This run uses the ASAP7 PDK with modified .lib files. The gates' delay, capacitance and power values were changed, so the results differ from those of the original ASAP7. The other PDK files (.lef, .gds, wire RC) are unchanged.

==> src/rtl/tl_ul_client_arbiter.sv <==
// ---------------------------------------------------------------------------
// tl_ul_client_arbiter
//
// Purpose:
//   Shares one TileLink-UL manager port between two clients (for example the
//   debug master and the system-bus master).
//
//   A channel:
//     - Round-robin arbitration between the two clients.
//     - The manager-side source ID is {client_idx, client_source}.
//     - A grant that the manager stalls is locked until it fires, so the
//       manager sees a stable request.
//   D channel:
//     - Responses are routed back to the issuing client by the source MSB.
//     - The MSB is stripped before the bits reach the clients.
//   In-flight limit:
//     - Each client may have at most MAX_INFLIGHT requests outstanding.
//   Both paths are combinational pass-through; no payload is stored.
//
// Parameters:
//   MAX_INFLIGHT  maximum outstanding A requests per client (1..7)
//   SRC_W         client source-ID width (manager side is SRC_W+1)
//
// Ports:
//   clock, reset_n             clock (rising edge), async active-low reset
//   cX_a_valid/ready/bits      client A channels, bits = {op,param,size,src,addr,mask,data}
//   m_a_valid/ready/bits       manager A channel, src widened by the client index
//   m_d_valid/ready/bits       manager D channel, bits = {op,param,size,src,denied,data,corrupt}
//   cX_d_valid/ready/bits      client D channels, source MSB removed
//   cX_busy                    client has at least one request in flight (registered)
//
// Optional feature (macro TL_UL_ARB_PERF_EN):
//   perf_grant0/perf_grant1    A fires per client, wrapping 32-bit counters
//   perf_stall                 cycles with m_a_valid & !m_a_ready
// ---------------------------------------------------------------------------
module tl_ul_client_arbiter #(
    parameter int MAX_INFLIGHT = 4,
    parameter int SRC_W        = 3
) (
    input  logic                clock,
    input  logic                reset_n,

    input  logic                c0_a_valid,
    output logic                c0_a_ready,
    input  logic [77+SRC_W:0]   c0_a_bits,
    input  logic                c1_a_valid,
    output logic                c1_a_ready,
    input  logic [77+SRC_W:0]   c1_a_bits,

    output logic                m_a_valid,
    input  logic                m_a_ready,
    output logic [78+SRC_W:0]   m_a_bits,

    input  logic                m_d_valid,
    output logic                m_d_ready,
    input  logic [43+SRC_W:0]   m_d_bits,

    output logic                c0_d_valid,
    input  logic                c0_d_ready,
    output logic [42+SRC_W:0]   c0_d_bits,
    output logic                c1_d_valid,
    input  logic                c1_d_ready,
    output logic [42+SRC_W:0]   c1_d_bits,

    output logic                c0_busy,
    output logic                c1_busy
`ifdef TL_UL_ARB_PERF_EN
    ,
    output logic [31:0]         perf_grant0,
    output logic [31:0]         perf_grant1,
    output logic [31:0]         perf_stall
`endif
);

    // Field positions.
    // A channel:
    //   - Payload below the source is address+mask+data = 68 bits.
    //   - The source field therefore starts at bit 68.
    // D channel:
    //   - Payload below the source is denied+data+corrupt = 34 bits.
    //   - The manager-side source MSB therefore sits at bit 34+SRC_W.
    localparam int          A_W       = 78 + SRC_W;
    localparam int          A_SRC_LSB = 68;
    localparam int          A_SRC_TOP = A_SRC_LSB + SRC_W;
    localparam int          D_W       = 44 + SRC_W;
    localparam int          D_SRC_MSB = 34 + SRC_W;
    localparam logic [2:0]  MAX_CNT   = 3'(MAX_INFLIGHT);

    // Saturating up/down in-flight counter update.
    //   - Simultaneous inc and dec cancel.
    //   - A decrement at zero (a stray response) leaves the counter at zero.
    function automatic logic [2:0] next_count(input logic [2:0] cnt,
                                              input logic       inc,
                                              input logic       dec);
        logic [2:0] res;
        res = cnt;
        case ({inc, dec})
            2'b10:   res = cnt + 3'd1;
            2'b01:   res = (cnt != 3'd0) ? (cnt - 3'd1) : 3'd0;
            default: res = cnt;
        endcase
        return res;
    endfunction

    // State
    logic        rr_ptr_q, rr_ptr_d;
    logic        lock_q, lock_d;
    logic        lock_idx_q, lock_idx_d;
    logic [2:0]  inflight0_q, inflight0_d;
    logic [2:0]  inflight1_q, inflight1_d;
    logic        busy0_q, busy1_q;

    // Combinational helpers
    logic            elig0_s, elig1_s;
    logic            grant_s;
    logic            grant_elig_s;
    logic [A_W-1:0]  gbits_s;
    logic            a_fire_s;
    logic            d_dst_s;
    logic            d_fire_s;

    // Client eligibility: request pending and below the in-flight limit
    always_comb begin
        elig0_s = c0_a_valid & (inflight0_q < MAX_CNT);
        elig1_s = c1_a_valid & (inflight1_q < MAX_CNT);
    end

    // Grant selection.
    //   - A locked grant sticks to lock_idx.
    //   - Otherwise a lone eligible client wins.
    //   - Otherwise rr_ptr breaks the tie.
    always_comb begin
        grant_s = 1'b0;
        if (lock_q) begin
            grant_s = lock_idx_q;
        end else if (elig0_s && elig1_s) begin
            grant_s = rr_ptr_q;
        end else if (elig1_s) begin
            grant_s = 1'b1;
        end else begin
            grant_s = 1'b0;
        end
    end

    // A channel mux.
    //   - The client index is inserted above the client source.
    //   - Valid/ready outputs are forced low while reset_n is asserted.
    always_comb begin
        gbits_s      = c0_a_bits;
        grant_elig_s = 1'b0;
        if (grant_s) begin
            gbits_s      = c1_a_bits;
            grant_elig_s = elig1_s;
        end else begin
            gbits_s      = c0_a_bits;
            grant_elig_s = elig0_s;
        end
        m_a_valid  = reset_n & grant_elig_s;
        m_a_bits   = {gbits_s[A_W-1:A_SRC_TOP], grant_s, gbits_s[A_SRC_TOP-1:0]};
        c0_a_ready = reset_n & m_a_ready & ~grant_s & elig0_s;
        c1_a_ready = reset_n & m_a_ready &  grant_s & elig1_s;
        a_fire_s   = m_a_valid & m_a_ready;
    end

    // D channel routing.
    //   - The destination is the source MSB.
    //   - The stripped bits are broadcast to both clients.
    always_comb begin
        d_dst_s    = m_d_bits[D_SRC_MSB];
        c0_d_valid = reset_n & m_d_valid & ~d_dst_s;
        c1_d_valid = reset_n & m_d_valid &  d_dst_s;
        c0_d_bits  = {m_d_bits[D_W-1:D_SRC_MSB+1], m_d_bits[D_SRC_MSB-1:0]};
        c1_d_bits  = {m_d_bits[D_W-1:D_SRC_MSB+1], m_d_bits[D_SRC_MSB-1:0]};
        m_d_ready  = 1'b0;
        if (d_dst_s) begin
            m_d_ready = reset_n & c1_d_ready;
        end else begin
            m_d_ready = reset_n & c0_d_ready;
        end
        d_fire_s = m_d_valid & m_d_ready;
    end

    // Next-state logic for the round-robin pointer, the lock and the counters
    always_comb begin
        rr_ptr_d   = rr_ptr_q;
        lock_d     = lock_q;
        lock_idx_d = lock_idx_q;
        if (a_fire_s) begin
            rr_ptr_d = ~grant_s;
            lock_d   = 1'b0;
        end else if (m_a_valid && !m_a_ready) begin
            // Stalled request: hold the grant until the manager accepts it.
            lock_d     = 1'b1;
            lock_idx_d = grant_s;
        end else begin
            lock_d     = lock_q;
            lock_idx_d = lock_idx_q;
        end
        inflight0_d = next_count(inflight0_q, a_fire_s & ~grant_s, d_fire_s & ~d_dst_s);
        inflight1_d = next_count(inflight1_q, a_fire_s &  grant_s, d_fire_s &  d_dst_s);
    end

    // Arbiter state registers.
    // Busy is taken from the next count, so it tracks the counter without lag.
    always_ff @(posedge clock or negedge reset_n) begin
        if (!reset_n) begin
            rr_ptr_q    <= 1'b0;
            lock_q      <= 1'b0;
            lock_idx_q  <= 1'b0;
            inflight0_q <= 3'd0;
            inflight1_q <= 3'd0;
            busy0_q     <= 1'b0;
            busy1_q     <= 1'b0;
        end else begin
            rr_ptr_q    <= rr_ptr_d;
            lock_q      <= lock_d;
            lock_idx_q  <= lock_idx_d;
            inflight0_q <= inflight0_d;
            inflight1_q <= inflight1_d;
            busy0_q     <= (inflight0_d != 3'd0);
            busy1_q     <= (inflight1_d != 3'd0);
        end
    end

    assign c0_busy = busy0_q;
    assign c1_busy = busy1_q;

`ifdef TL_UL_ARB_PERF_EN
    logic [31:0] perf_grant0_q, perf_grant1_q, perf_stall_q;

    // Performance counters: per-client grants and manager stall cycles, wrapping
    always_ff @(posedge clock or negedge reset_n) begin
        if (!reset_n) begin
            perf_grant0_q <= 32'd0;
            perf_grant1_q <= 32'd0;
            perf_stall_q  <= 32'd0;
        end else begin
            if (a_fire_s && !grant_s) begin
                perf_grant0_q <= perf_grant0_q + 32'd1;
            end
            if (a_fire_s && grant_s) begin
                perf_grant1_q <= perf_grant1_q + 32'd1;
            end
            if (m_a_valid && !m_a_ready) begin
                perf_stall_q <= perf_stall_q + 32'd1;
            end
        end
    end

    assign perf_grant0 = perf_grant0_q;
    assign perf_grant1 = perf_grant1_q;
    assign perf_stall  = perf_stall_q;
`endif

endmodule

==> config.mk <==
export PLATFORM = asap7
export DESIGN_NAME = tl_ul_client_arbiter
export DESIGN_NICKNAME = d
export VERILOG_FILES = /design/src/rtl/tl_ul_client_arbiter.sv
export SDC_FILE = /design/constraint.sdc
export NUM_CORES = 1
export LEC_CHECK = 0
export BC_NLDM_LIB_FILES = /design/modified/asap7sc7p5t_AO_RVT_FF_nldm_211120.lib /design/modified/asap7sc7p5t_INVBUF_RVT_FF_nldm_220122.lib /design/modified/asap7sc7p5t_OA_RVT_FF_nldm_211120.lib /design/modified/asap7sc7p5t_SIMPLE_RVT_FF_nldm_211120.lib /design/modified/asap7sc7p5t_SEQ_RVT_FF_nldm_220123.lib
export BUFFER_PORTS_ARGS = -buffer_cell BUFx2_ASAP7_75t_R
export CAP_MARGIN = 0
export CELL_PAD_IN_SITES_DETAIL_PLACEMENT = 1
export CELL_PAD_IN_SITES_GLOBAL_PLACEMENT = 2
export CORE_MARGIN = 1
export CORE_UTILIZATION = 15
export CORNER = BC
export CTS_CLUSTER_SIZE = 8
export DETAILED_ROUTE_END_ITERATION = 8
export GPL_ROUTABILITY_DRIVEN = 0
export PLACE_DENSITY_LB_ADDON = 0.1
export SYNTH_ARGS = -nofsm -noshare
export SYNTH_HDL_FRONTEND = slang
export SYNTH_SLANG_ARGS = --single-unit
==> constraint.sdc <==
# times in ps, capacitances in fF
create_clock -name clock -period 440 [get_ports clock]
set_clock_uncertainty 15 [all_clocks]
set_input_delay 88 -clock clock [delete_from_list [all_inputs] [get_ports clock]]
set_output_delay 88 -clock clock [all_outputs]
set_load 0.5 [all_outputs]
==> asap7_excerpts/config.mk <==
# Excerpt of asap7/config.mk
# A value set with ?= is a default, which the design's own settings replace.
export DONT_USE_CELLS          = *x1p*_ASAP7* *xp*_ASAP7*
export DONT_USE_CELLS          += SDF* ICG*
export IO_PLACER_H             ?= M4
export IO_PLACER_V             ?= M5
export MIN_ROUTING_LAYER       ?= M2
export MIN_CLK_ROUTING_LAYER   ?= M4
export MAX_ROUTING_LAYER       ?= M7
==> asap7_excerpts/tech.lef <==
# Excerpt of asap7/lef/asap7_tech_1x_201209.lef
LAYER M2
  TYPE ROUTING ;
  DIRECTION HORIZONTAL ;
  WIDTH 0.018 ;
  PITCH 0.045 0.036 ;
END M2
LAYER M3
  TYPE ROUTING ;
  DIRECTION VERTICAL ;
  PITCH 0.036 ;
  WIDTH 0.018 ;
END M3
LAYER M4
  TYPE ROUTING ;
  DIRECTION HORIZONTAL ;
  PITCH 0.048 ;
  WIDTH 0.024 ;
END M4
LAYER M5
  TYPE ROUTING ;
  DIRECTION VERTICAL ;
  PITCH 0.048 ;
  WIDTH 0.024 ;
END M5
LAYER M6
  TYPE ROUTING ;
  DIRECTION HORIZONTAL ;
  PITCH 0.064 ;
  WIDTH 0.032 ;
END M6
LAYER M7
  TYPE ROUTING ;
  DIRECTION VERTICAL ;
  PITCH 0.064 ;
  WIDTH 0.032 ;
  TYPE ROUTING ;
  DIRECTION VERTICAL ;
END M7
# Excerpt of asap7/lef/asap7sc7p5t_28_R_1x_220121a.lef
SITE asap7sc7p5t
  CLASS CORE ;
  SIZE 0.054 BY 0.270 ;
END asap7sc7p5t
==> asap7_excerpts/setRC.tcl <==
# Excerpt of asap7/setRC.tcl
# kohm/um and fF/um, for estimates until the routed wires are extracted.
set_layer_rc -layer M2 -resistance 4.62311E-02 -capacitance 1.84542E-01
set_layer_rc -layer M3 -resistance 3.63251E-02 -capacitance 1.53955E-01
set_layer_rc -layer M4 -resistance 2.03083E-02 -capacitance 1.89434E-01
set_layer_rc -layer M5 -resistance 1.93005E-02 -capacitance 1.71593E-01
set_layer_rc -layer M6 -resistance 1.18619E-02 -capacitance 1.76146E-01
set_layer_rc -layer M7 -resistance 1.25311E-02 -capacitance 1.47030E-01
set_wire_rc -signal -resistance 3.23151E-02 -capacitance 1.73323E-01
set_wire_rc -clock -resistance 5.13971E-02 -capacitance 1.44549E-01
==> asap7_excerpts/modified/cells.lib <==
/* modified .lib (not the original values) */
/* An excerpt, not the whole library; the values are the modified ones that the flow read. It holds,
   for a selection of cell families, the type with the most total area after synthesis of run 1. It
   also covers part of the worst setup path after synthesis of run 1. Some of that path's arcs have
   their delay table, with only the index points near the path's slews and loads. Where several
   tables fit an arc's edges, the slowest sets its delay; tables that set no delay on this path are
   left out. Further tables are examples, with their first few index points only. All files have the
   units and conditions of the first. Other cells, attributes and tables are omitted. */
/* /design/modified/asap7sc7p5t_AO_RVT_FF_nldm_211120.lib (modified) */
library (asap7sc7p5t_AO_RVT_FF_nldm_211120) {
  delay_model : table_lookup;
  capacitive_load_unit (1,ff);
  leakage_power_unit : "1pW";
  time_unit : "1ps";
  voltage_unit : "1V";
  input_threshold_pct_fall : 50;
  input_threshold_pct_rise : 50;
  nom_voltage : 0.77;
  output_threshold_pct_fall : 50;
  output_threshold_pct_rise : 50;
  slew_lower_threshold_pct_fall : 10;
  slew_lower_threshold_pct_rise : 10;
  slew_upper_threshold_pct_fall : 90;
  slew_upper_threshold_pct_rise : 90;
  lu_table_template (delay_template_7x7_x1) {
    variable_1 : input_net_transition;
    variable_2 : total_output_net_capacitance;
  }
  power_lut_template (power_template_7x7_x1) {
    variable_1 : input_transition_time;
    variable_2 : total_output_net_capacitance;
  }
  cell (AO21x1_ASAP7_75t_R) {
    area : 0.08748;
    leakage_power () {
      value : 58.2307;
    }
    pin (Y) {
      direction : output;
      function : "(A1 * A2) + (B)";
      max_capacitance : 46.08;
      timing () {
        related_pin : "A2";
        timing_sense : positive_unate;
        timing_type : combinational;
        cell_fall (delay_template_7x7_x1) {
          index_1 ("20, 40, 80");
          index_2 ("0.72, 1.44");
          values ( \
            "19.7647, 22.2424", \
            "23.9224, 26.4712", \
            "29.9528, 32.6199" \
          );
        }
      }
      internal_power () {
        related_pin : "B";
        when : "(!A1 * !A2)";
        rise_power (power_template_7x7_x1) {
          index_1 ("5, 10, 20");
          index_2 ("0.72, 1.44, 2.88");
          values ( \
            "0.114598, 0.119989, 0.124665", \
            "0.109095, 0.113532, 0.118371", \
            "0.105874, 0.109895, 0.115006" \
          );
        }
      }
    }
    pin (A1) {
      direction : input;
      capacitance : 0.880411;
    }
    pin (A2) {
      direction : input;
      capacitance : 0.900526;
    }
    pin (B) {
      direction : input;
      capacitance : 0.900937;
    }
  }
}
/* /design/modified/asap7sc7p5t_INVBUF_RVT_FF_nldm_220122.lib (modified) */
library (asap7sc7p5t_INVBUF_RVT_FF_nldm_211120) {
  lu_table_template (delay_template_7x7_x1) {
    variable_1 : input_net_transition;
    variable_2 : total_output_net_capacitance;
  }
  power_lut_template (power_template_7x7_x1) {
    variable_1 : input_transition_time;
    variable_2 : total_output_net_capacitance;
  }
  cell (BUFx2_ASAP7_75t_R) {
    area : 0.0729;
    leakage_power () {
      value : 53.9267;
    }
    pin (Y) {
      direction : output;
      function : "A";
      max_capacitance : 92.16;
      timing () {
        related_pin : "A";
        timing_sense : positive_unate;
        timing_type : combinational;
        cell_fall (delay_template_7x7_x1) {
          index_1 ("5, 10, 20");
          index_2 ("5.76, 11.52");
          values ( \
            "15.731, 21.354", \
            "17.0354, 22.6567", \
            "19.5763, 25.1635" \
          );
        }
      }
      internal_power () {
        related_pin : "A";
        rise_power (power_template_7x7_x1) {
          index_1 ("5, 10");
          index_2 ("1.44, 2.88, 5.76");
          values ( \
            "0.144196, 0.150777, 0.157761", \
            "0.13988, 0.14561, 0.152259" \
          );
        }
      }
    }
    pin (A) {
      direction : input;
      capacitance : 0.848252;
    }
  }
  cell (INVx1_ASAP7_75t_R) {
    area : 0.04374;
    leakage_power () {
      value : 31.3116;
    }
    pin (Y) {
      direction : output;
      function : "!A";
      max_capacitance : 46.08;
    }
    pin (A) {
      direction : input;
      capacitance : 0.799948;
    }
  }
  cell (INVx2_ASAP7_75t_R) {
    area : 0.05832;
    pin (Y) {
      direction : output;
      function : "!A";
      max_capacitance : 92.16;
      timing () {
        related_pin : "A";
        timing_sense : negative_unate;
        timing_type : combinational;
        cell_fall (delay_template_7x7_x1) {
          index_1 ("5, 10, 20");
          index_2 ("1.44, 2.88, 5.76");
          values ( \
            "4.16106, 5.77011, 8.91786", \
            "5.19768, 7.16124, 10.3756", \
            "6.53589, 9.15645, 13.1604" \
          );
        }
      }
    }
    pin (A) {
      direction : input;
      capacitance : 1.54493;
    }
  }
}
/* /design/modified/asap7sc7p5t_OA_RVT_FF_nldm_211120.lib (modified) */
library (asap7sc7p5t_OA_RVT_FF_nldm_211120) {
  lu_table_template (delay_template_7x7_x1) {
    variable_1 : input_net_transition;
    variable_2 : total_output_net_capacitance;
  }
  cell (OA21x2_ASAP7_75t_R) {
    area : 0.10206;
    leakage_power () {
      value : 120.761;
    }
    pin (Y) {
      direction : output;
      function : "(A1 * B) + (A2 * B)";
      max_capacitance : 92.16;
    }
    pin (A1) {
      direction : input;
      capacitance : 0.643091;
    }
    pin (A2) {
      direction : input;
      capacitance : 0.67443;
    }
    pin (B) {
      direction : input;
      capacitance : 0.661774;
    }
  }
  cell (OA22x2_ASAP7_75t_R) {
    area : 0.1458;
    pin (Y) {
      direction : output;
      function : "(A1 * B1) + (A1 * B2) + (A2 * B1) + (A2 * B2)";
      max_capacitance : 92.16;
      timing () {
        related_pin : "B1";
        timing_sense : positive_unate;
        timing_type : combinational;
        when : "(A1 * !A2 * !B2)";
        cell_rise (delay_template_7x7_x1) {
          index_1 ("5, 10");
          index_2 ("2.88, 5.76");
          values ( \
            "22.3213, 27.3709", \
            "23.4907, 28.524" \
          );
        }
      }
    }
    pin (A1) {
      direction : input;
      capacitance : 0.635247;
    }
    pin (A2) {
      direction : input;
      capacitance : 0.675575;
    }
    pin (B1) {
      direction : input;
      capacitance : 0.585731;
    }
    pin (B2) {
      direction : input;
      capacitance : 0.642934;
    }
  }
}
/* /design/modified/asap7sc7p5t_SIMPLE_RVT_FF_nldm_211120.lib (modified) */
library (asap7sc7p5t_SIMPLE_RVT_FF_nldm_250407) {
  lu_table_template (delay_template_7x7) {
    variable_1 : input_net_transition;
    variable_2 : total_output_net_capacitance;
  }
  power_lut_template (power_template_7x7) {
    variable_1 : input_transition_time;
    variable_2 : total_output_net_capacitance;
  }
  cell (AND2x2_ASAP7_75t_R) {
    area : 0.08748;
    cell_leakage_power : 53.0059;
    leakage_power () {
      value : 53.0059;
    }
    pin (Y) {
      direction : output;
      function : "(A * B)";
      max_capacitance : 92.16;
      internal_power () {
        related_pin : "B";
        rise_power (power_template_7x7) {
          index_1 ("5, 10, 20");
          index_2 ("1.44, 2.88");
          values ( \
            "0.513952, 0.531115", \
            "0.50618, 0.521182", \
            "0.4964, 0.505679" \
          );
        }
      }
    }
    pin (A) {
      direction : input;
      capacitance : 0.63339;
    }
    pin (B) {
      direction : input;
      capacitance : 0.646252;
    }
  }
  cell (AND3x1_ASAP7_75t_R) {
    area : 0.08748;
    pin (Y) {
      direction : output;
      function : "(A * B * C)";
      max_capacitance : 46.08;
      timing () {
        related_pin : "B";
        timing_sense : positive_unate;
        timing_type : combinational;
        cell_rise (delay_template_7x7) {
          index_1 ("5, 10");
          index_2 ("0.72, 1.44");
          values ( \
            "11.2376, 12.9826", \
            "11.8715, 13.6115" \
          );
        }
      }
    }
    pin (A) {
      direction : input;
      capacitance : 0.731721;
    }
    pin (B) {
      direction : input;
      capacitance : 0.685941;
    }
    pin (C) {
      direction : input;
      capacitance : 0.722867;
    }
  }
  cell (NAND3x1_ASAP7_75t_R) {
    area : 0.16038;
    cell_leakage_power : 68.7727;
    leakage_power () {
      value : 68.7727;
    }
    pin (Y) {
      direction : output;
      function : "(!A) + (!B) + (!C)";
      max_capacitance : 46.08;
      timing () {
        related_pin : "A";
        timing_sense : negative_unate;
        timing_type : combinational;
        cell_rise (delay_template_7x7) {
          index_1 ("5, 10");
          index_2 ("0.72, 1.44");
          values ( \
            "6.63054, 8.63667", \
            "8.11796, 10.0759" \
          );
        }
      }
    }
    pin (A) {
      direction : input;
      capacitance : 1.77585;
    }
    pin (B) {
      direction : input;
      capacitance : 1.72745;
    }
    pin (C) {
      direction : input;
      capacitance : 1.66676;
    }
  }
  cell (NOR2x1_ASAP7_75t_R) {
    area : 0.08748;
    cell_leakage_power : 33.0285;
    leakage_power () {
      value : 33.0285;
    }
    pin (Y) {
      direction : output;
      function : "(!A * !B)";
      max_capacitance : 46.08;
      timing () {
        related_pin : "A";
        timing_sense : negative_unate;
        timing_type : combinational;
        cell_rise (delay_template_7x7) {
          index_1 ("5, 10");
          index_2 ("0.72, 1.44");
          values ( \
            "5.97205, 7.63477", \
            "7.04476, 8.76055" \
          );
        }
      }
    }
    pin (A) {
      direction : input;
      capacitance : 1.24196;
    }
    pin (B) {
      direction : input;
      capacitance : 1.25878;
    }
  }
  cell (OR3x1_ASAP7_75t_R) {
    area : 0.08748;
    cell_leakage_power : 65.526;
    leakage_power () {
      value : 65.526;
    }
    pin (Y) {
      direction : output;
      function : "(A) + (B) + (C)";
      max_capacitance : 46.08;
      timing () {
        related_pin : "A";
        timing_sense : positive_unate;
        timing_type : combinational;
        cell_rise (delay_template_7x7) {
          index_1 ("5, 10, 20");
          index_2 ("0.72, 1.44, 2.88");
          values ( \
            "8.08828, 9.77354, 12.9323", \
            "9.22768, 10.9151, 14.0799", \
            "10.784, 12.4957, 15.7039" \
          );
        }
      }
    }
    pin (A) {
      direction : input;
      capacitance : 0.784434;
    }
    pin (B) {
      direction : input;
      capacitance : 0.735824;
    }
    pin (C) {
      direction : input;
      capacitance : 0.775522;
    }
  }
  cell (TIEHIx1_ASAP7_75t_R) {
    area : 0.04374;
    cell_leakage_power : 0.536205;
    leakage_power () {
      value : 0.536205;
    }
    pin (H) {
      direction : output;
      function : "1";
    }
  }
  cell (XNOR2x1_ASAP7_75t_R) {
    area : 0.17496;
    cell_leakage_power : 107.65;
    leakage_power () {
      value : 107.65;
    }
    pin (Y) {
      direction : output;
      function : "(A * B) + (!A * !B)";
      max_capacitance : 46.08;
      timing () {
        related_pin : "A";
        timing_sense : non_unate;
        timing_type : combinational;
        cell_rise (delay_template_7x7) {
          index_1 ("5, 10, 20");
          index_2 ("0.72, 1.44, 2.88");
          values ( \
            "4.89284, 6.20022, 8.71253", \
            "5.92782, 7.21057, 9.72081", \
            "7.56202, 9.15222, 11.8345" \
          );
        }
      }
    }
    pin (A) {
      direction : input;
      capacitance : 1.71484;
    }
    pin (B) {
      direction : input;
      capacitance : 1.73322;
    }
  }
}
/* /design/modified/asap7sc7p5t_SEQ_RVT_FF_nldm_220123.lib (modified) */
library (asap7sc7p5t_SEQ_RVT_FF_nldm_220123) {
  lu_table_template (delay_template_7x7) {
    variable_1 : input_net_transition;
    variable_2 : total_output_net_capacitance;
  }
  cell (DFFASRHQNx1_ASAP7_75t_R) {
    area : 0.37908;
    leakage_power () {
      value : 122.029;
    }
    pin (QN) {
      direction : output;
      function : "IQN";
      max_capacitance : 46.08;
      timing () {
        related_pin : "CLK";
        timing_sense : non_unate;
        timing_type : rising_edge;
        cell_rise (delay_template_7x7) {
          index_1 ("5, 10");
          index_2 ("0.72, 1.44, 2.88");
          values ( \
            "35.0967, 38.452, 43.9901", \
            "36.5361, 39.9009, 45.4417" \
          );
        }
      }
    }
    pin (CLK) {
      direction : input;
      capacitance : 0.558499;
    }
    pin (D) {
      direction : input;
      capacitance : 0.692006;
    }
    pin (RESETN) {
      direction : input;
      capacitance : 0.891229;
    }
    pin (SETN) {
      direction : input;
      capacitance : 1.29255;
    }
    ff (IQN,IQNN) {
      clear : "!SETN";
      clocked_on : "CLK";
      next_state : "!D";
      preset : "!RESETN";
    }
  }
}
The following results are with the modified .lib, not the original.
The excerpt's cells in the synthesized netlist of run 1.
Instances and area: BUFx2 (number 111, area 8.092 µm²); AND2x2 (number 87, area 7.611 µm²); AO21x1 (number 85, area 7.436 µm²); DFFASRHQNx1 (number 11, area 4.170 µm²); AND3x1 (number 9, area 0.787 µm²); OA21x2 (number 5, area 0.510 µm²); INVx1 (number 10, area 0.437 µm²); NAND3x1 (number 2, area 0.321 µm²); OA22x2 (number 2, area 0.292 µm²); NOR2x1 (number 3, area 0.262 µm²); OR3x1 (number 2, area 0.175 µm²); XNOR2x1 (number 1, area 0.175 µm²); INVx2 (number 2, area 0.117 µm²); TIEHIx1 (number 1, area 0.044 µm²); other types (14) (number 25, area 3.018 µm²); total (number 356, area 33.447 µm²).

Cell delays on the worst setup path before layout of run 1. OpenSTA, ideal clock, no wires.

Path kind: input to output. Arrival at the input port: 88.0 ps.

Arc by arc: AND3x1 (arc B->Y, transitions rise->rise, input transition 0.0 ps, load 0.59 fF, cell delay 10.3 ps, output arrival 98.3 ps); OA22x2 (arc B1->Y, transitions rise->rise, input transition 5.8 ps, load 3.50 fF, cell delay 23.6 ps, output arrival 121.9 ps); INVx2 (arc A->Y, transitions rise->fall, input transition 17.3 ps, load 5.09 fF, cell delay 11.5 ps, output arrival 133.4 ps); BUFx2 (arc A->Y, transitions fall->fall, input transition 14.8 ps, load 8.35 fF, cell delay 20.8 ps, output arrival 154.2 ps); BUFx2 (arc A->Y, transitions fall->fall, input transition 19.1 ps, load 9.00 fF, cell delay 22.5 ps, output arrival 176.7 ps); AO21x1 (arc A2->Y, transitions fall->fall, input transition 20.4 ps, load 0.50 fF, cell delay 19.1 ps, output arrival 195.8 ps).

Arrival: 195.8 ps. Data required time: 337.0 ps. Slack: 141.2 ps.

The following results are with the modified .lib, not the original.
==> results of run 1 <==
registers in the layout, summed over array words and instances (netlist names):
signal,count
rr_ptr_q,1
c0_busy,1
c1_busy,1
inflight0_q,3
lock_idx_q,1
inflight1_q,3
lock_q,1
area by class of cell:
cell class              count  area (um^2)
inverters                  13        0.642
repair buffers            264         19.4
flip-flops and latches     11         4.17
fillers                  1278          173
tie cells                  11        0.481
well taps                 110         3.21
multi-input cells         219         20.4
clock inverters             1       0.0437
clock buffers               3        0.306
layout by cell type, fill, tap and decap left out:
cell type	n
AND2x2	87
AND3x1	9
AND4x1	3
AO21x1	85
AO221x1	1
AO22x1	1
AO22x2	2
AOI21x1	2
BUFx2	260
BUFx3	3
BUFx4	3
BUFx6f	1
DFFASRHQNx1	11
INVx1	11
INVx2	2
INVx4	1
NAND2x1	3
NAND2x2	2
NAND3x1	2
NOR2x1	3
OA211x2	1
OA21x2	5
OA22x2	2
OAI21x1	4
OAI22x1	2
OR2x2	1
OR3x1	2
TIEHIx1	11
XNOR2x1	1
XNOR2x2	1
cells by family after synthesis:
family	after synthesis	share of synthesized area
buf+inv	125	0.265
simple gates	112	0.302
compound gates	105	0.296
flops	11	0.125
xor+xnor	2	0.0100
other cells	1	0.00131
metal layers:
layer  global-route usage  share of wire  vias up
M2                  0.119           0.34     1722
M1                      -              -     1394
M4                 0.0407           0.17      229
M3                 0.0941           0.34      313
M5                 0.0369           0.13       47
M6                0.00616         0.0093        0
M7                      0              0        -
power by group through the flow:
stage	registers, mW	clock network, mW	logic, mW
5_1_grt	0.0730	0.0285	0.509
2_1_floorplan	0.0693	0	0.337
3_3_place_gp	0.0725	0	0.490
4_1_cts	0.0718	0.0272	0.488
6_report	0.0714	0.0267	0.478
3_5_place_dp	0.0722	0	0.488
through the flow:
step	util	hold WS, ps	instance area, um^2	instances
5_1_grt	0.219	25.7	48.6	632
3_5_place_dp	0.218	24.3	48.2	628
4_1_cts	0.219	25.3	48.6	632
3_3_place_gp	0.218	24.7	48.2	628
6_report	0.219	24.6	48.6	632
2_1_floorplan	-	21.7	33.9	366
worst max-delay path by stage:
| stage | slack [ps] | endpoint | depth (start not counted) | start |
|---|---|---|---|---|
| global route | 76 | m_a_bits[54] | 6 | inflight1_q[2] |
| finish | 89 | m_a_bits[57] | 6 | inflight1_q[2] |
| global placement | 102 | c0_a_ready | 7 | c1_a_valid |
| floorplan | 141 | m_a_bits[10] | 6 | c0_a_valid |
| detailed placement | 102 | c0_a_ready | 7 | c1_a_valid |
| CTS | 96 | m_a_bits[61] | 6 | inflight1_q[2] |
worst max-delay path: cells and delay by family (launching register included):
family          cells  cell delay, ps
flops               1              62
buf+inv             2              40
simple gates        2              42
compound gates      2              40
==> summary.md, run 1 <==
| Metric | Value |
|---|---|
| Status | finished, final reports clean |
| Initial DRT Pass Iterations | 3 |
| Sum of routed wire segments on M2 | about 520 um |
| Min-delay src | rr_ptr_q |
| Drt drc | 0 |
| Clock Path Buffers | 2 |
| DRT iter0 DRCs | 18 |
| Max Fclk | about 2.8 GHz |
| H-tree depth | 1 |
| Placement Rows | 55 |
| Ys Warns | 1 |
| Max Cap Viol | 0 |
| Vias in the first global route | 3615 |
| Yosys top cell by area | BUFx2 |
| Top Ports | between 300 and 400 |
| Largest net degree at the start of global routing | between 50 and 60 |
| Gr ovfl total | 0 |
| Postcts setup bufs | 0 |
| M4 WL post-DR | 263 um |
| WL final | 1.51 mm |
| Clk network pwr share | 0.046 |
| Slew headroom | 0.604 |
| TritonCTS Buffers | 3 |
| Total Power | 0.576 mW |
| Hold Path Stages | 1 |
| First-pass GRT wire length | 2.10 mm |
| CTS root buf | BUFx4 |
| Seq pwr share | 0.124 |
| Startpoint types | flop |
| # resized after CTS | 0 |
| Comb power frac | 0.830 |
| CP Cell Sequence | NAND3x1 > OA22x2 > BUFx3 > AND2x2 > AO21x1 > BUFx2 |
| Routed wire per std cell | 2.39 um |
| Pre-CTS setup slack | 102 ps |
| Via density | a little under 6 |
| Full die area | 287 um^2 |
| # clock sinks | 11 |
| WHS Endpoint | rr_ptr_q |
| Leak | 19.5 nW |
| Mapped Area | 33.4 um^2 |
| Ys flop type | DFFASRHQNx1 |
| PwrDens | 11900 mW/mm^2 |
| Cell variety after synth | 28 |
| Top post-synthesis cells by area | BUFx2 (24%), AND2x2 (23%), AO21x1 (22%), DFFASRHQNx1 (12%), AND3x1 (2.4%) |
| Register-to-register setup slack | between 150 and 200 ps |
| Setup violators final | 0 |
| Switching pwr | 0.282 mW |
| Crit share post-route | 0.798 |
| R2R Path End | inflight0_q[0] |
| CP max stage delay | 62 ps |
| Crit. End Element | output port |
| Worst path slowest cell | DFFASRHQNx1 |
| Most numerous cell in the Yosys netlist | BUFx2 |
| Worst min-delay path class | flop to flop |
| Crit path max fanout | 55 |
| Switching portion of total power | 0.490 |
| Post-synthesis sequential area ratio | 0.125 |
| Required time worst endpoint | approximately 340 ps |
| M3 WL post-DR | 515 um |
| DR vias | ~3700 |
| Share of layout cells above drive strength 1 | 0.711 |
| Syn_area_per_cell | 0.0940 um^2 |
| Setup TNS | 0 ps |
| Final hold vios | 0 |
| Synth cell count leaders | BUFx2 (111), AND2x2 (87), AO21x1 (85) |
| Fin crit period | approximately 350 ps |
| Max IR drop VDD | 2140 uV |
| RSZ-0062 raised after global routing | no |
| TritonCTS clock tree | built |
| Post-synth top area share | 0.242 |
| Slew @ Worst Pin | 127 ps |
| Final ANT Viol Nets | 0 |
| Antenna diode count | 0 |
| Synth Instances | 356 |
| Worst Setup Path Type | flop to output port |
| # port buffers | 260 |
| Clock Latency Late Sink | 30 ps |
| Width of the die | 16.9 um |
| Clock slew at reported path FFs | 11 ps |
| Post-CTS Hold Fix Bufs | 0 |
| Cell internal pwr | 0.294 mW |
| FF+latch count, synth | 11 |
| Post-DP HPWL | 1.30 mm |
| Reg2Reg Launch Point | inflight1_q[2] |
| Starting Density | 0.151 |
| Worst R2R Path Depth | 6 |
| Max-slew violations | 0 |
| FFs w/ async S/R, synth | 1.00 |
| Core box area | 221 um^2 |
| Global Route Usage Sum | 0.0587 |
| Arr. time, crit path | 248 ps |
| Area delta synth->final | 45.2% |
| Final setup margin | slightly below 90 ps |
| Die Y-Extent | approximately 17 um |
| Layout Nets | 740 |
(Power assumes the default switching activity.)
==> inputs of run 2 (changes only) <==
--- a/config.mk
+++ b/config.mk
@@ -11,7 +11,7 @@
 export CELL_PAD_IN_SITES_DETAIL_PLACEMENT = 1
 export CELL_PAD_IN_SITES_GLOBAL_PLACEMENT = 2
 export CORE_MARGIN = 1
-export CORE_UTILIZATION = 15
+export CORE_UTILIZATION = 13
 export CORNER = BC
 export CTS_CLUSTER_SIZE = 8
 export DETAILED_ROUTE_END_ITERATION = 8
==> constraint.sdc (replaced) <==
# times in ps, capacitances in fF
create_clock -name clock -period 362 [get_ports clock]
set_clock_uncertainty 15 [all_clocks]
set_input_delay 72.4 -clock clock [delete_from_list [all_inputs] [get_ports clock]]
set_output_delay 72.4 -clock clock [all_outputs]
set_load 0.5 [all_outputs]
The following results are with the modified .lib, not the original.
==> summary.md, run 2 (synthesis gave the netlist of run 1 again) <==
| Metric | Value |
|---|---|
| Status | finished, final reports clean |
| CTS root buf | BUFx4 |
| DRT iter0 DRCs | 47 (+29) |
| Gr ovfl total | 0 (unchanged) |
| Setup TNS | 0 ps (unchanged) |
| Fin crit period | 335 ps |
| H-tree depth | 1 (unchanged) |
| Max-slew violations | 0 (unchanged) |
| Die Y-Extent | 18.0 um (+6.5%) |
| Drt drc | 0 (unchanged) |
| Layout Nets | 742 (+0.27%) |
| Final hold vios | 0 (unchanged) |
| # port buffers | 260 (unchanged) |
| Clock slew at reported path FFs | 11 ps (about the same) |
| Required time worst endpoint | 275 ps (-62 ps) |
| Post-DP HPWL | 1.28 mm (-1.4%) |
| Largest registers | inflight0_q: 3 flops, inflight1_q: 3 flops |
| DR vias | 3706 (+0.027%) |
| Register-to-register setup slack | 138 ps (-56 ps) |
| First-pass GRT wire length | 2.08 mm (-0.76%) |
| Sum of routed wire segments on M2 | 521 um (unchanged) |
| Max Used Layer | M6 |
| Top Ports | 399 (unchanged) |
| Crit path max fanout | 82 (+49%) |
| Worst Path Buf+Inv | 3 (+1) |
| CP max stage delay | 38 ps (-24 ps) |
| Number of fill cells | 1395 (+9.2%) |
| # clock sinks | 11 (unchanged) |
| Full die area | 325 um^2 (+14%) |
| # resized after CTS | 0 (unchanged) |
| Routed wire per std cell | 2.33 um (-2.5%) |
| Max IR drop VDD | 4320 uV (+100%) |
| Area delta synth->final | 46.6% |
| TritonCTS clock tree | built |
| Slew @ Worst Pin | 162 ps (+35.1 ps) |
| Largest net degree at the start of global routing | 83 (+48%) |
| Core box area | 255 um^2 (+15%) |
| M4 WL post-DR | 218 um (-17%) |
| RSZ-0062 raised after global routing | no |
| Share of layout cells above drive strength 1 | 0.712 (+0.00110) |
| Crit path from | inflight1_q[2] |
| Vias in the first global route | 3760 (+4.0%) |
| Final core occ | 0.193 (-0.0269) |
| Clock Path Buffers | 2 (unchanged) |
| Final ANT Viol Nets | 0 (unchanged) |
| Worst R2R Path Depth | 9 (+3) |
| Crit. End Element | output port |
| Starting Density | 0.131 (-0.0198) |
| Antenna diode count | 0 (unchanged) |
| CP Cell Sequence | BUFx3 > NAND3x1 > OA22x2 > BUFx6f > AND2x2 > AO21x1 > BUFx2 |
| WL final | 1.50 mm (-0.99%) |
| Via density | 5.77 (-1.5%) |
| Crit share post-route | 0.926 |
| Worst min-delay path class | flop to flop |
| Placed instance area | 48.5 um^2 (+0.60%) |
| Max Cap Viol | 0 (unchanged) |
| Initial DRT Pass Iterations | 2 (-1) |
| Worst hold slack | 24.1 ps (-0.504 ps) |
| Startpoint types | flop |
| Design area | 49.0 um^2 (+0.96%) |
| Width of the die | 18.0 um (+6.5%) |
| CP top delay family | buffers and inverters |
| Worst path slowest cell | DFFASRHQNx1 |
| Post-CTS Hold Fix Bufs | 0 (unchanged) |
| M3 WL post-DR | 545 um (+5.8%) |
| Most common cell after layout, fill and taps aside | BUFx2 |
| PwrDens | 14500 mW/mm^2 (+22%) |
| Leak | 19.6 nW (+0.81%) |
| Global Route Usage Sum | 0.0509 (-0.00786) |
| Reg2Reg Launch Point | inflight1_q[2] |
| Slew headroom | 0.494 (-0.110) |
| Max Fclk | 2.98 GHz |
| Setup crit end | m_a_bits[49] |
| Placement Rows | 59 (+7.3%) |
| R2R Path End | inflight1_q[0] |
| Arr. time, crit path | 248 ps (about the same) |
| Final setup margin | 26.6 ps (-62.4 ps) |
| CP Depth | 7 (+1) |
| Pre-CTS setup slack | 63.0 ps (-39.3 ps) |
| Worst Setup Path Type | flop to output port |
| Clock Latency Late Sink | 30 ps (about the same) |
| Setup violators final | 0 (unchanged) |
| TritonCTS Buffers | 3 (unchanged) |
| Most frequent cells in the layout | BUFx2 (260), AND2x2 (87), AO21x1 (85) |
==> run 2: changes by cell type in the layout (fill, tap and decap cells not counted), sizes merged <==
cell	previous run	this run
BUF	267	269
==> run 2: per-layer routing <==
layer  up-vias  track usage
M3         303       0.0877
M4         239       0.0299
M6           0      0.00402
M5          56       0.0357
M7           -            0
M2        1710       0.0984
M1        1398            -
==> run 2: stage by stage <==
stage,power (mW),cells
floorplan,0.494,366
global placement,0.688,636
detailed placement,0.686,636
CTS,0.721,640
global route,0.760,642
finish,0.710,642
==> run 2: what timing repair did <==
item / in CTS / in global routing
endpoints found under the setup margin: 0 / 33
setup buffers: 0 / 2
hold endpoints to repair: 0 / 0
==> run 2: power by group <==
part           internal, mW  switching (mW)
Combinational         0.292           0.301
Sequential           0.0581          0.0254
Clock                0.0134          0.0199
==> run 2: area by class of cell <==
class,instances,area [um^2],area share
multi-input combinational,219,20.4,0.415
timing repair buffer,266,19.6,0.400
sequential,11,4.17,0.0850
tap,118,3.44,0.0702
inverter,13,0.642,0.0131
tie,11,0.481,0.00981
clock buffer,3,0.306,0.00624
clock inverter,1,0.0437,0.000892
==> run 2: how the worst min path moves through the flow <==
stage	slack, ps	to	start	cells past startpoint
finish	24	rr_ptr_q	rr_ptr_q	1
global route	26	rr_ptr_q	rr_ptr_q	1
CTS	24	rr_ptr_q	rr_ptr_q	1
detailed placement	24	rr_ptr_q	rr_ptr_q	1
global placement	24	rr_ptr_q	rr_ptr_q	1
floorplan	22	rr_ptr_q	rr_ptr_q	1
==> inputs of run 3 (changes only) <==
==> config.mk (replaced) <==
export PLATFORM = asap7
export DESIGN_NAME = tl_ul_client_arbiter
export DESIGN_NICKNAME = d
export VERILOG_FILES = /design/src/rtl/tl_ul_client_arbiter.sv
export SDC_FILE = /design/constraint.sdc
export NUM_CORES = 1
export LEC_CHECK = 0
export BC_NLDM_LIB_FILES = /design/modified/asap7sc7p5t_AO_RVT_FF_nldm_211120.lib /design/modified/asap7sc7p5t_INVBUF_RVT_FF_nldm_220122.lib /design/modified/asap7sc7p5t_OA_RVT_FF_nldm_211120.lib /design/modified/asap7sc7p5t_SIMPLE_RVT_FF_nldm_211120.lib /design/modified/asap7sc7p5t_SEQ_RVT_FF_nldm_220123.lib
export BUFFER_PORTS_ARGS = -buffer_cell BUFx2_ASAP7_75t_R
export CAP_MARGIN = 0
export CORE_AREA = 1 1 12.7 12.9
export CORNER = BC
export CTS_CLUSTER_SIZE = 8
export DETAILED_ROUTE_END_ITERATION = 8
export DIE_AREA = 0 0 13.7 13.9
export GPL_ROUTABILITY_DRIVEN = 0
export PLACE_DENSITY = 0.67
export SYNTH_ARGS = -nofsm -noshare
export SYNTH_HDL_FRONTEND = slang
export SYNTH_SLANG_ARGS = --single-unit
The following results are with the modified .lib, not the original.
==> summary.md, run 3 (synthesis gave the netlist of run 1 again) <==
| Metric | Value |
|---|---|
| Crit share post-route | 0.947 (+0.0206) |
| H-tree depth | 1 (unchanged) |
| WL final | 1.50 mm (+0.20%) |
| Status | finished, final reports clean |
| TritonCTS Buffers | 3 (unchanged) |
| Hold Path Stages | 1 (unchanged) |
| Routed wire per std cell | 2.47 um (+5.8%) |
| Placement Rows | 43 (-27%) |
| # port buffers | 260 (unchanged) |
| Min-delay src | rr_ptr_q |
| Clock Latency Late Sink | 30 ps (about the same) |
| Via density | 6.37 (+10%) |
| Final setup margin | 19.2 ps (-7.46 ps) |
| Final hold vios | 0 (unchanged) |
| M3 WL post-DR | 467 um (-14%) |
| Post-CTS Hold Fix Bufs | 0 (unchanged) |
| Largest registers | inflight0_q: 3 flops, inflight1_q: 3 flops |
| Comb power frac | 0.830 (-0.006) |
| Max Cap Viol | 0 (unchanged) |
| Final core occ | 0.353 (+0.161) |
| Worst R2R Path Depth | 8 (-1) |
| Arr. time, crit path | 255 ps (+7 ps) |
| PwrDens | 14600 mW/mm^2 (+1.2%) |
| Leak | 19.5 nW (-0.80%) |
| Worst Setup Path Type | flop to output port |
| # clock sinks | 11 (unchanged) |
| Setup violators final | 0 (unchanged) |
| Area delta synth->final | 43.1% |
| DRT iter0 DRCs | 86 (+83%) |
| Placed Cells | 604 (-5.0%) |
| Layout Nets | 740 (-0.27%) |
| Fin crit period | 343 ps (+7.46 ps) |
| First-pass GRT wire length | 2.10 mm (+0.82%) |
| Non-Filler Instances | 608 (-5.3%) |
| DR vias | 3874 (+4.5%) |
| Reg2Reg Launch Point | inflight1_q[2] |
| Placed instance area | 47.5 um^2 (-2.0%) |
| Required time worst endpoint | 275 ps (about the same) |
| Sum of routed wire segments on M2 | 430 um (-17%) |
| Die Y-Extent | 13.9 um (-23%) |
| CTS root buf | BUFx4 |
| Max-slew violations | 0 (unchanged) |
| Setup TNS | 0 ps (unchanged) |
| Final ANT Viol Nets | 0 (unchanged) |
| Max Fclk | 2.92 GHz (-2.2%) |
| Register-to-register setup slack | 108 ps (-30 ps) |
| Clk network pwr share | 0.047 (about the same) |
| Pre-CTS setup slack | 50.0 ps (-13.1 ps) |
| # resized after CTS | 0 (unchanged) |
| M4 WL post-DR | 375 um (+72%) |
| Width of the die | 13.7 um (-24%) |
| Gr ovfl total | 0 (unchanged) |
| Top Ports | 399 (unchanged) |
| Slew @ Worst Pin | 120 ps (-41.9 ps) |
| Clock Path Buffers | 2 (unchanged) |
| Most frequent cells in the layout | BUFx2 (260), AND2x2 (87), AO21x1 (85) |
| Postcts setup bufs | 0 (unchanged) |
| TritonCTS clock tree | built |
| Drt drc | 0 (unchanged) |
| Crit path max fanout | 36 (-56%) |
| R2R Path End | inflight1_q[0] |
| Total Power | 0.701 mW (-1.2%) |
| Switching pwr | 0.344 mW (-0.62%) |
| Share of layout cells above drive strength 1 | 0.711 (-0.00110) |
| Most common cell after layout, fill and taps aside | BUFx2 |
| Clock slew at reported path FFs | 10 ps (about the same) |
| Worst min-delay path class | flop to flop |
| Cell internal pwr | 0.357 mW (-1.8%) |
| Seq pwr share | 0.123 (+0.005) |
| Initial DRT Pass Iterations | 4 (+2) |
| Startpoint types | flop |
| Vias in the first global route | 3549 (-5.6%) |
| Post-DP HPWL | 1.33 mm (+3.5%) |
| Design area | 47.9 um^2 (-2.4%) |
| Slew headroom | 0.625 (+0.131) |
| Antenna diode count | 0 (unchanged) |
| RSZ-0062 raised after global routing | no |
| Crit. End Element | output port |
| Worst hold slack | 25.1 ps (+0.974 ps) |
| Starting Density | 0.247 (+0.116) |
| Core box area | 135 um^2 (-47%) |
| Switching portion of total power | 0.491 (+0.00302) |
| Max IR drop VDD | 3150 uV (-27%) |
| Largest net degree at the start of global routing | 54 (-35%) |
| Global Route Usage Sum | 0.0888 (+0.0380) |
| Full die area | 190 um^2 (-41%) |
| WHS Endpoint | rr_ptr_q |
## run 3: cell types whose count changed in the layout (fill, tap and decap cells not counted), sizes merged
cell	before	now
BUF	269	267
## run 3: routing by layer
metal | share of wire | global-route usage
M2 | 0.29 | 0.149
M3 | 0.31 | 0.122
M4 | 0.25 | 0.117
M5 | 0.14 | 0.0643
M6 | 0.011 | 0.00391
M7 | 0 | 0
## run 3: layout make-up
cell class	count	area, um^2
tie	11	0.481
sequential	11	4.17
inverter	13	0.642
multi-input combinational	219	20.4
clock inverter	1	0.0437
clock buffer	3	0.306
tap	86	2.51
timing repair buffer	264	19.4
fill	659	87.6
## run 3: worst max-delay path, stage by stage, from the launching register on
cell and delay [ps]:
DFFASRHQNx1 62, NAND3x1 23, OA22x2 27, INVx2 10, BUFx3 21, AO21x1 36
BUFx2 12
## run 3: worst max path at each step
stage / slack, ps / start / to / cells past startpoint
global placement: 54 / c1_a_valid / c1_a_ready / 8
floorplan: 94 / c0_a_valid / m_a_bits[10] / 6
detailed placement: 50 / c1_a_valid / c1_a_ready / 8
global route: 19 / inflight1_q[2] / m_a_bits[62] / 6
CTS: 27 / inflight1_q[2] / c1_a_ready / 7
finish: 19 / inflight1_q[2] / m_a_bits[30] / 6
## run 3: power groups by stage
stage / registers, mW / logic [mW] / clock network (mW)
3_3_place_gp: 0.0869 / 0.577 / 0
5_1_grt: 0.0881 / 0.610 / 0.0342
3_5_place_dp: 0.0872 / 0.583 / 0
4_1_cts: 0.0866 / 0.584 / 0.0324
2_1_floorplan: 0.0842 / 0.410 / 0
6_report: 0.0862 / 0.582 / 0.0326
